==> src/rtl/core_pkg.sv <==
// Shared fetch-path types: the IF->ID beat layout, the NOP bubble encoding
// and the state encoding of the IF/ID skid register.
package core_pkg;

    localparam int XLEN = 32;

    localparam logic [XLEN-1:0] NOP_INST = 32'h0000_0013;

    typedef struct packed {
        logic [XLEN-1:0] pc;
        logic [XLEN-1:0] instruction;
        logic [XLEN-1:0] pc_plus4;
    } fetch_beat_t;

    typedef enum logic [1:0] {
        EMPTY = 2'd0,
        ONE   = 2'd1,
        TWO   = 2'd2
    } if_id_state_e;

endpackage

==> src/rtl/if_id_skid_reg.sv <==
// IF/ID pipeline register with a 2-entry skid buffer; the IF-side ready is
// registered so the stall path from ID never reaches back into fetch.
//
// state | meaning
// EMPTY | no valid beat; NOP bubble driven toward ID
// ONE   | main register valid, skid empty
// TWO   | main and skid valid; IF-side ready held low
module if_id_skid_reg #(
    parameter int                  XLEN     = core_pkg::XLEN,
    parameter logic [XLEN-1:0]     NOP_INST = core_pkg::NOP_INST
) (
    input  logic            clk,
    input  logic            rst_n,
    input  logic            flush_i,
    input  logic            in_valid_i,
    output logic            in_ready_o,
    input  logic [XLEN-1:0] in_pc_i,
    input  logic [XLEN-1:0] in_instruction_i,
    input  logic [XLEN-1:0] in_pc_plus4_i,
    output logic            out_valid_o,
    input  logic            out_ready_i,
    output logic [XLEN-1:0] out_pc_o,
    output logic [XLEN-1:0] out_instruction_o,
    output logic [XLEN-1:0] out_pc_plus4_o
);
    import core_pkg::*;

    if_id_state_e state_q, state_d;
    fetch_beat_t  main_q, main_d;
    fetch_beat_t  skid_q, skid_d;
    logic         in_ready_q, in_ready_d;

    fetch_beat_t  in_beat;
    logic         main_vld;
    logic         accept;
    logic         consume;

    assign in_beat  = '{pc: in_pc_i, instruction: in_instruction_i, pc_plus4: in_pc_plus4_i};
    assign main_vld = (state_q != EMPTY);
    assign accept   = in_valid_i & in_ready_q;
    assign consume  = main_vld & out_ready_i;

    always_comb begin
        state_d = state_q;
        main_d  = main_q;
        skid_d  = skid_q;
        case (state_q)
            EMPTY: begin
                if (accept) begin
                    main_d  = in_beat;
                    state_d = ONE;
                end
            end
            ONE: begin
                if (accept && consume) begin
                    main_d = in_beat;
                end else if (accept) begin
                    skid_d  = in_beat;
                    state_d = TWO;
                end else if (consume) begin
                    state_d = EMPTY;
                end
            end
            TWO: begin
                if (consume) begin
                    main_d  = skid_q;
                    state_d = ONE;
                end
            end
            default: state_d = EMPTY;
        endcase
        // A redirect drops everything, including a beat accepted this cycle;
        // main keeps its old payload so the invalid pc outputs stay quiet.
        if (flush_i) begin
            state_d = EMPTY;
            main_d  = main_q;
            skid_d  = skid_q;
        end
        in_ready_d = (state_d != TWO);
    end

    always_ff @(posedge clk) begin
        if (!rst_n) begin
            state_q    <= EMPTY;
            main_q     <= '0;
            skid_q     <= '0;
            in_ready_q <= 1'b0;
        end else begin
            state_q    <= state_d;
            main_q     <= main_d;
            skid_q     <= skid_d;
            in_ready_q <= in_ready_d;
        end
    end

    assign in_ready_o        = in_ready_q;
    assign out_valid_o       = main_vld;
    assign out_pc_o          = main_q.pc;
    assign out_pc_plus4_o    = main_q.pc_plus4;
    assign out_instruction_o = main_vld ? main_q.instruction : NOP_INST;

endmodule
==> config.mk <==
export PLATFORM = ihp-sg13g2
export DESIGN_NAME = if_id_skid_reg
export DESIGN_NICKNAME = d
export VERILOG_FILES = /design/src/rtl/core_pkg.sv /design/src/rtl/if_id_skid_reg.sv
export SDC_FILE = /design/constraint.sdc
export NUM_CORES = 1
export LEC_CHECK = 0
export ABC_CLOCK_PERIOD_IN_PS = 3150
export BUFFER_PORTS_ARGS = -buffer_cell sg13g2_buf_4
export CAP_MARGIN = 30
export CORE_MARGIN = 24
export CORE_UTILIZATION = 61
export DETAILED_ROUTE_END_ITERATION = 12
export PLACE_DENSITY = 0.95
export SLEW_MARGIN = 0
export SYNTH_ARGS = -nofsm -noshare
export SYNTH_HDL_FRONTEND = slang
export SYNTH_SLANG_ARGS = --single-unit
==> constraint.sdc <==
create_clock -name clk -period 3.15 [get_ports clk]
set_input_delay 0.315 -clock clk [delete_from_list [all_inputs] [get_ports clk]]
set_output_delay 0.315 -clock clk [all_outputs]
set_load 0.01 [all_outputs]
==> impl_metrics.toml, run 1 <==
[layout]
area_growth_pct = 29.96
antenna_cells = 0
seqCellArea_mm2 = 0.009553
final_cells = 1487
drive_gt1_frac = 0.1681
multi_input_area_mm2 = 0.006675
fin_nets = 1587
fillers = 1040

[clock_network]
insertion_delay_ns = 0.37
cts-root-buf = "buf_8"
cts_sinks = 195
path_clk_slew_ns = 0.03
clockBufferDepth = 3
numCtsBuffers = 49
cts-hold-fix-buffers = 0
cts_repair_resize_count = 0
htree_levels = 5
postCtsSetupBuffers = 0
cts_tree = "done"

[detailed_routing]
wl_um = 39110
drtIter0Drc = 544
dr.pass1.iters = 5
vias = 8427
metal2_length_um = 22400
highest_layer = "Metal4"
wl_metal3_um = 15060
dr_wl_metal4_um = 1653
drc = 0
wl_per_cell_um = 26.30
avgViaCountPerCell = 5.667
final_antenna_net_count = 0

[synth]
synth_seq_cells = 195
syn-cell-area_mm2 = 0.01806
netlist_instances = 1074
syn_area_per_cell_um2 = 16.81
ys_seq_area_frac = 0.5290
synth_cell_types = 20
yosys_warnings = 1

[timing]
setup_viol = 0
tns_ns = 0
worstMarginPinSlew_ns = 0.3275
finalMaxSlewViolations = 0
period_share = 0.6268
clock_skew_ns = 0.005663
min_period_ns = 1.975
hold_slack_ns = 0.1218
rsz0062_at_grt = "false"
max_freq_mhz = 506.5
hold_viol = 0
drv_fanout = 1
slew_headroom = 0.8694

[critical_path]
cp.arrival_ns = 1.66
critPathMaxStageDelay_ns = 0.27
criticalPathCategory = "register to primary output"
reg2reg_depth = 8
timing.rr.start = "state_q[1]$_SDFF_PN0_"
start_kind = "register"
crit_buf_inv = 4
worstPathRequired_ns = 2.83
timing.critical_path.cells = "nor2_1 -> buf_1 -> buf_1 -> buf_1 -> nor2_1 -> buf_4"
worstSetupEndpointType = "primary output"
ff2ff_setup_slack_ns = 1.35
cpMostUsedCell = "buf_1"
cp_max_fo = 8
crit_family = "buffers and inverters"
worstReg2RegEnd = "main_q[44]$_SDFFE_PN0P_"
crit_slowest_cell = "nor2_1"

[die]
core-area_mm2 = 0.02858
die_y_um = 220.1
start_util = 0.6318
fp-row-count = 44
tap_cells = 0
dieArea_mm2 = 0.04842
io-pin-count = 199
die_w_um = 220.1

[placed_design]
post-dp-hpwl_um = 30710
io_buffers = 198
dp.cells = 1435
place.gp.congestion = 0.5352

[pwr]
power.leakage_nw = 502.7
clockPowerShare = 0.371
p_switching_uw = 962.7
swShare = 0.1582
pwr-share-seq = 0.568
ir_drop_mv = 2.689
power.share.combinational = 0.061
p_int_mw = 5.123
p_per_area_mw_per_mm2 = 259.4

[run_status]
violations = "fanout limit"
run_status = "complete, but fails checks"

[run]
cap_violations = 0

[hold_path]
hold_depth = 3
hp-class = "input port to register"
hold_start = "in_pc_plus4_i[30]"
holdPathEnd = "skid_q[30]$_SDFFE_PN0P_"

[grt]
grt_pass1_vias = 8708
grt_max_degree = 17
grt_overflow = 0
grt_pass1_wl_um = 60650
antenna_found_initial = 0
track_usage = 0.1070
-- cell families (layout without fill, tap and decap cells) --
family / Yosys count / in the layout / synth area share
buffers and inverters: 252 / 471 / 0.1009
muxes: 96 / 96 / 0.09646
xor gates and xnor gates: 1 / 1 / 0.0008039
DFF: 195 / 195 / 0.5290
other: 1 / 195 / 0.0004019
AOI/OAI and AO/OA: 194 / 194 / 0.1264
and+or+nand+nor: 335 / 335 / 0.1460
-- power groups by stage --
| stage | registers, mW | logic, mW | clock network (mW) |
|---|---|---|---|
| after floorplan | 3.48 | 0.199 | 0 |
| after global placement | 3.48 | 0.352 | 0 |
| after detailed placement | 3.49 | 0.362 | 0 |
| after CTS | 3.46 | 0.366 | 2.26 |
| after global routing | 3.46 | 0.409 | 2.36 |
| final | 3.46 | 0.373 | 2.26 |
-- worst min-delay path, stage by stage --
cell and delay [ns]:
buf_4 0.06, nand2_1 0.03, a21oi_1 0.05
-- per-layer routing --
metal   track usage  up-vias
Metal3       0.1454      217
Metal5            0        -
Metal2       0.2946     3887
Metal4     0.005006        0
Metal1            -     4323
-- synthesized netlist by cell type (all sizes together) --
library cell  count  area (µm²)
nand2           100       725.8
buf             154        1288
nor3              3       27.22
dfrbpq          195        9553
nor2b             1       9.072
inv              98       533.4
xnor2             1       14.52
a221oi           96        1393
o21ai             2       18.14
and2              1       9.072
a21oi            96       870.9
nand2b           99       903.6
nor2            129       936.2
mux2             96        1742
tiehi             1       7.258
nand3b            2       25.40
-- flip-flops by register name (all words and copies together) (netlist names) --
signal,flops
out_pc_o,32
state_q,2
main_q,32
skid_q,96
out_pc_plus4_o,32
in_ready_o,1
-- worst max-delay path by stage --
stage / start / to / slack, ns / cells after the start
final: state_q[1]$_SDFF_PN0_ / out_instruction_o[9] / 1.18 / 6
after global routing: state_q[1]$_SDFF_PN0_ / out_instruction_o[12] / 0.96 / 6
after CTS: state_q[1]$_SDFF_PN0_ / out_instruction_o[12] / 1.14 / 6
after detailed placement: in_valid_i / main_q[44]$_SDFFE_PN0P_ / 1.22 / 9
after global placement: in_valid_i / main_q[41]$_SDFFE_PN0P_ / 1.31 / 9
after floorplan: in_valid_i / main_q[32]$_SDFFE_PN0P_ / 1.99 / 8
-- final cells by class --
| class | instances | share of cell area |
|---|---|---|
| clock buffers | 49 | 0.06409 |
| clock inverters | 3 | 0.0006958 |
| inverters | 98 | 0.02273 |
| multi-input cells | 626 | 0.2844 |
| flip-flops and latches | 195 | 0.4071 |
| tie cells | 195 | 0.06031 |
| repair buffers | 321 | 0.1607 |
-- metrics by stage --
| stage | power, mW | utilization | instance area, µm² | worst slack [ns] |
|---|---|---|---|---|
| floorplan | 3.676 | - | 19460 | 1.985 |
| global placement | 3.834 | 0.7679 | 21950 | 1.313 |
| detailed placement | 3.848 | 0.7679 | 21950 | 1.224 |
| CTS | 6.086 | 0.8211 | 23470 | 1.136 |
| global route | 6.232 | 0.8211 | 23470 | 0.9628 |
| finish | 6.086 | 0.8211 | 23470 | 1.175 |
-- layout by cell type (no fill, tap or decap), drive strengths merged --
cell and count:
dfrbpq 195, inv 101, xnor2 1, nand2b 99, nor3 3, a21oi 96
nor2 129, nor2b 1, tiehi 195, buf 370, o21ai 2, nand3b 2
and2 1, mux2 96, nand2 100, a221oi 96
No activity file was read; power rests on OpenSTA's default activity.
==> run 2, diff against run 1 <==
--- a/config.mk
+++ b/config.mk
@@ -5,13 +5,13 @@
 export SDC_FILE = /design/constraint.sdc
 export NUM_CORES = 1
 export LEC_CHECK = 0
-export ABC_CLOCK_PERIOD_IN_PS = 3150
+export ABC_CLOCK_PERIOD_IN_PS = 2100
 export BUFFER_PORTS_ARGS = -buffer_cell sg13g2_buf_4
 export CAP_MARGIN = 30
 export CORE_MARGIN = 24
-export CORE_UTILIZATION = 61
+export CORE_UTILIZATION = 56
 export DETAILED_ROUTE_END_ITERATION = 12
-export PLACE_DENSITY = 0.95
+export PLACE_DENSITY = 0.89
 export SLEW_MARGIN = 0
 export SYNTH_ARGS = -nofsm -noshare
 export SYNTH_HDL_FRONTEND = slang
==> constraint.sdc (replaced) <==
create_clock -name clk -period 2.1 [get_ports clk]
set_input_delay 0.21 -clock clk [delete_from_list [all_inputs] [get_ports clk]]
set_output_delay 0.21 -clock clk [all_outputs]
set_load 0.01 [all_outputs]
==> impl_metrics.toml, run 2 (same netlist as run 1, synthesis figures left out) <==
[detailed_routing]
dr_wl_metal4_um = 1723
drc = 0
dr.pass1.iters = 5
wl_per_cell_um = 25.28
final_antenna_net_count = 0
wl_metal3_um = 15220
avgViaCountPerCell = 5.555
wl_um = 39190
metal2_length_um = 22250
vias = 8611
drtIter0Drc = 577

[die]
tap_cells = 0
die_w_um = 227.6
start_util = 0.5785
io-pin-count = 199
fp-row-count = 46
die_y_um = 227.6
dieArea_mm2 = 0.05179
core-area_mm2 = 0.03121

[critical_path]
critPathMaxStageDelay_ns = 0.33
cp_max_fo = 8
endpoint = "out_instruction_o[29]"
crit_buf_inv = 3
crit_slowest_cell = "nor2_1"
worstPathRequired_ns = 1.89
worstReg2RegEnd = "out_pc_plus4_o[18]$_SDFFE_PN0P_"
timing.critical_path.cells = "nor2_1 -> buf_1 -> buf_1 -> nor2_1 -> buf_4"
worstSetupEndpointType = "primary output"
criticalPathCategory = "register to primary output"
cp.arrival_ns = 1.46
start_kind = "register"
crit_family = "buffers and inverters"
timing.rr.start = "state_q[1]$_SDFF_PN0_"
path_depth = 5
critical_path.startpoint = "state_q[1]$_SDFF_PN0_"
ff2ff_setup_slack_ns = 0.58
reg2reg_depth = 6

[placed_design]
io_buffers = 198
place.gp.congestion = 0.5354
post-dp-hpwl_um = 29860

[layout]
area_growth_pct = 35.00
top_register = "skid_q"
fin_nets = 1650
largest_register_ffs = 96
final_common_cell = "buf_4"
drive_gt1_frac = 0.1684
antenna_cells = 0
final_cell_mix = "buf_4, dfrbpq_1, tiehi, nor2_1, buf_1"

[timing]
setup_viol = 0
hold_slack_ns = 0.01486
finalMaxSlewViolations = 0
min_period_ns = 1.673
clock_skew_ns = 0.01240
drv_fanout = 1
max_freq_mhz = 597.9
hold_viol = 0
tns_ns = 0
period_share = 0.7965
worstMarginPinSlew_ns = 0.4013
rsz0062_at_grt = "false"
slew_headroom = 0.8399

[clock_network]
cts-root-buf = "buf_8"
cts_tree = "done"
insertion_delay_ns = 0.38
clockBufferDepth = 3
path_clk_slew_ns = 0.03
numCtsBuffers = 49
htree_levels = 5
cts_sinks = 195

[hold_path]
hold_depth = 3
hp-class = "input port to register"

[pwr]
power.leakage_nw = 626.0
p_per_area_mw_per_mm2 = 376.9
ir_drop_mv = 9.543

[grt]
grt_pass1_vias = 8790
track_usage = 0.09991
grt_pass1_wl_um = 59910
antenna_found_initial = 0
grt_max_degree = 17
grt_overflow = 0

[run]
cap_violations = 0

[run_status]
run_status = "complete, but fails checks"
violations = "fanout limit"
-- run 2: how the worst min path moves through the flow --
stage	from	endpoint	slack, ns
global route	in_instruction_i[25]	skid_q[57]$_SDFFE_PN0P_	0.0003
global placement	skid_q[0]$_SDFFE_PN0P_	skid_q[0]$_SDFFE_PN0P_	0.29
detailed placement	skid_q[67]$_SDFFE_PN0P_	skid_q[67]$_SDFFE_PN0P_	0.29
CTS	in_pc_i[1]	skid_q[65]$_SDFFE_PN0P_	0.0002
floorplan	out_pc_o[0]$_SDFFE_PN0P_	out_pc_o[0]$_SDFFE_PN0P_	0.28
finish	in_pc_i[10]	skid_q[74]$_SDFFE_PN0P_	0.01
-- run 2: metal layers --
metal / global-route usage / up-vias / part of all wire
Metal1: - / 4454 / -
Metal2: 0.2689 / 3935 / 0.57
Metal3: 0.1400 / 222 / 0.39
Metal4: 0.005692 / 0 / 0.044
Metal5: 0 / - / 0
-- run 2: report_power, final --
| part | total [mW] | internal, mW | switching [mW] |
|---|---|---|---|
| combinational | 0.613 | 0.316 | 0.296 |
| clock | 3.39 | 2.26 | 1.12 |
| sequential | 5.18 | 5.15 | 0.0308 |
| total | 9.19 | 7.73 | 1.45 |
-- run 2: repair_timing --
| action | in CTS | in global routing |
|---|---|---|
| endpoints found under the hold margin | 33 | 13 |
| hold buffers | 33 | 13 |
| resized for setup | 0 | 0 |
| setup buffers | 0 | 0 |
-- run 2: tightest hold or removal path: stages --
cell and delay (ns):
buf_4 0.06, nand2_1 0.03, a21oi_1 0.05
-- run 2: layout make-up --
| class | instances | area (µm²) |
|---|---|---|
| flip-flops and latches | 195 | 9553 |
| fillers | 1203 | 6838 |
| multi-input cells | 626 | 6675 |
| repair buffers | 384 | 4679 |
| clock buffers | 49 | 1504 |
| tie cells | 195 | 1415 |
| inverters | 98 | 533.4 |
| clock inverters | 3 | 16.33 |
-- run 2: metrics by stage --
| stage | cell area, µm² | cells | total power, mW | worst slack, ns | util |
|---|---|---|---|---|---|
| 2_1_floorplan | 19460 | 1268 | 5.513 | 1.029 | - |
| 3_3_place_gp | 22100 | 1452 | 5.757 | 0.6437 | 0.7081 |
| 3_5_place_dp | 22100 | 1452 | 5.771 | 0.5575 | 0.7081 |
| 4_1_cts | 24160 | 1537 | 9.176 | 0.4002 | 0.7741 |
| 5_1_grt | 24380 | 1550 | 9.414 | 0.2845 | 0.7809 |
| 6_report | 24380 | 1550 | 9.187 | 0.4274 | 0.7809 |
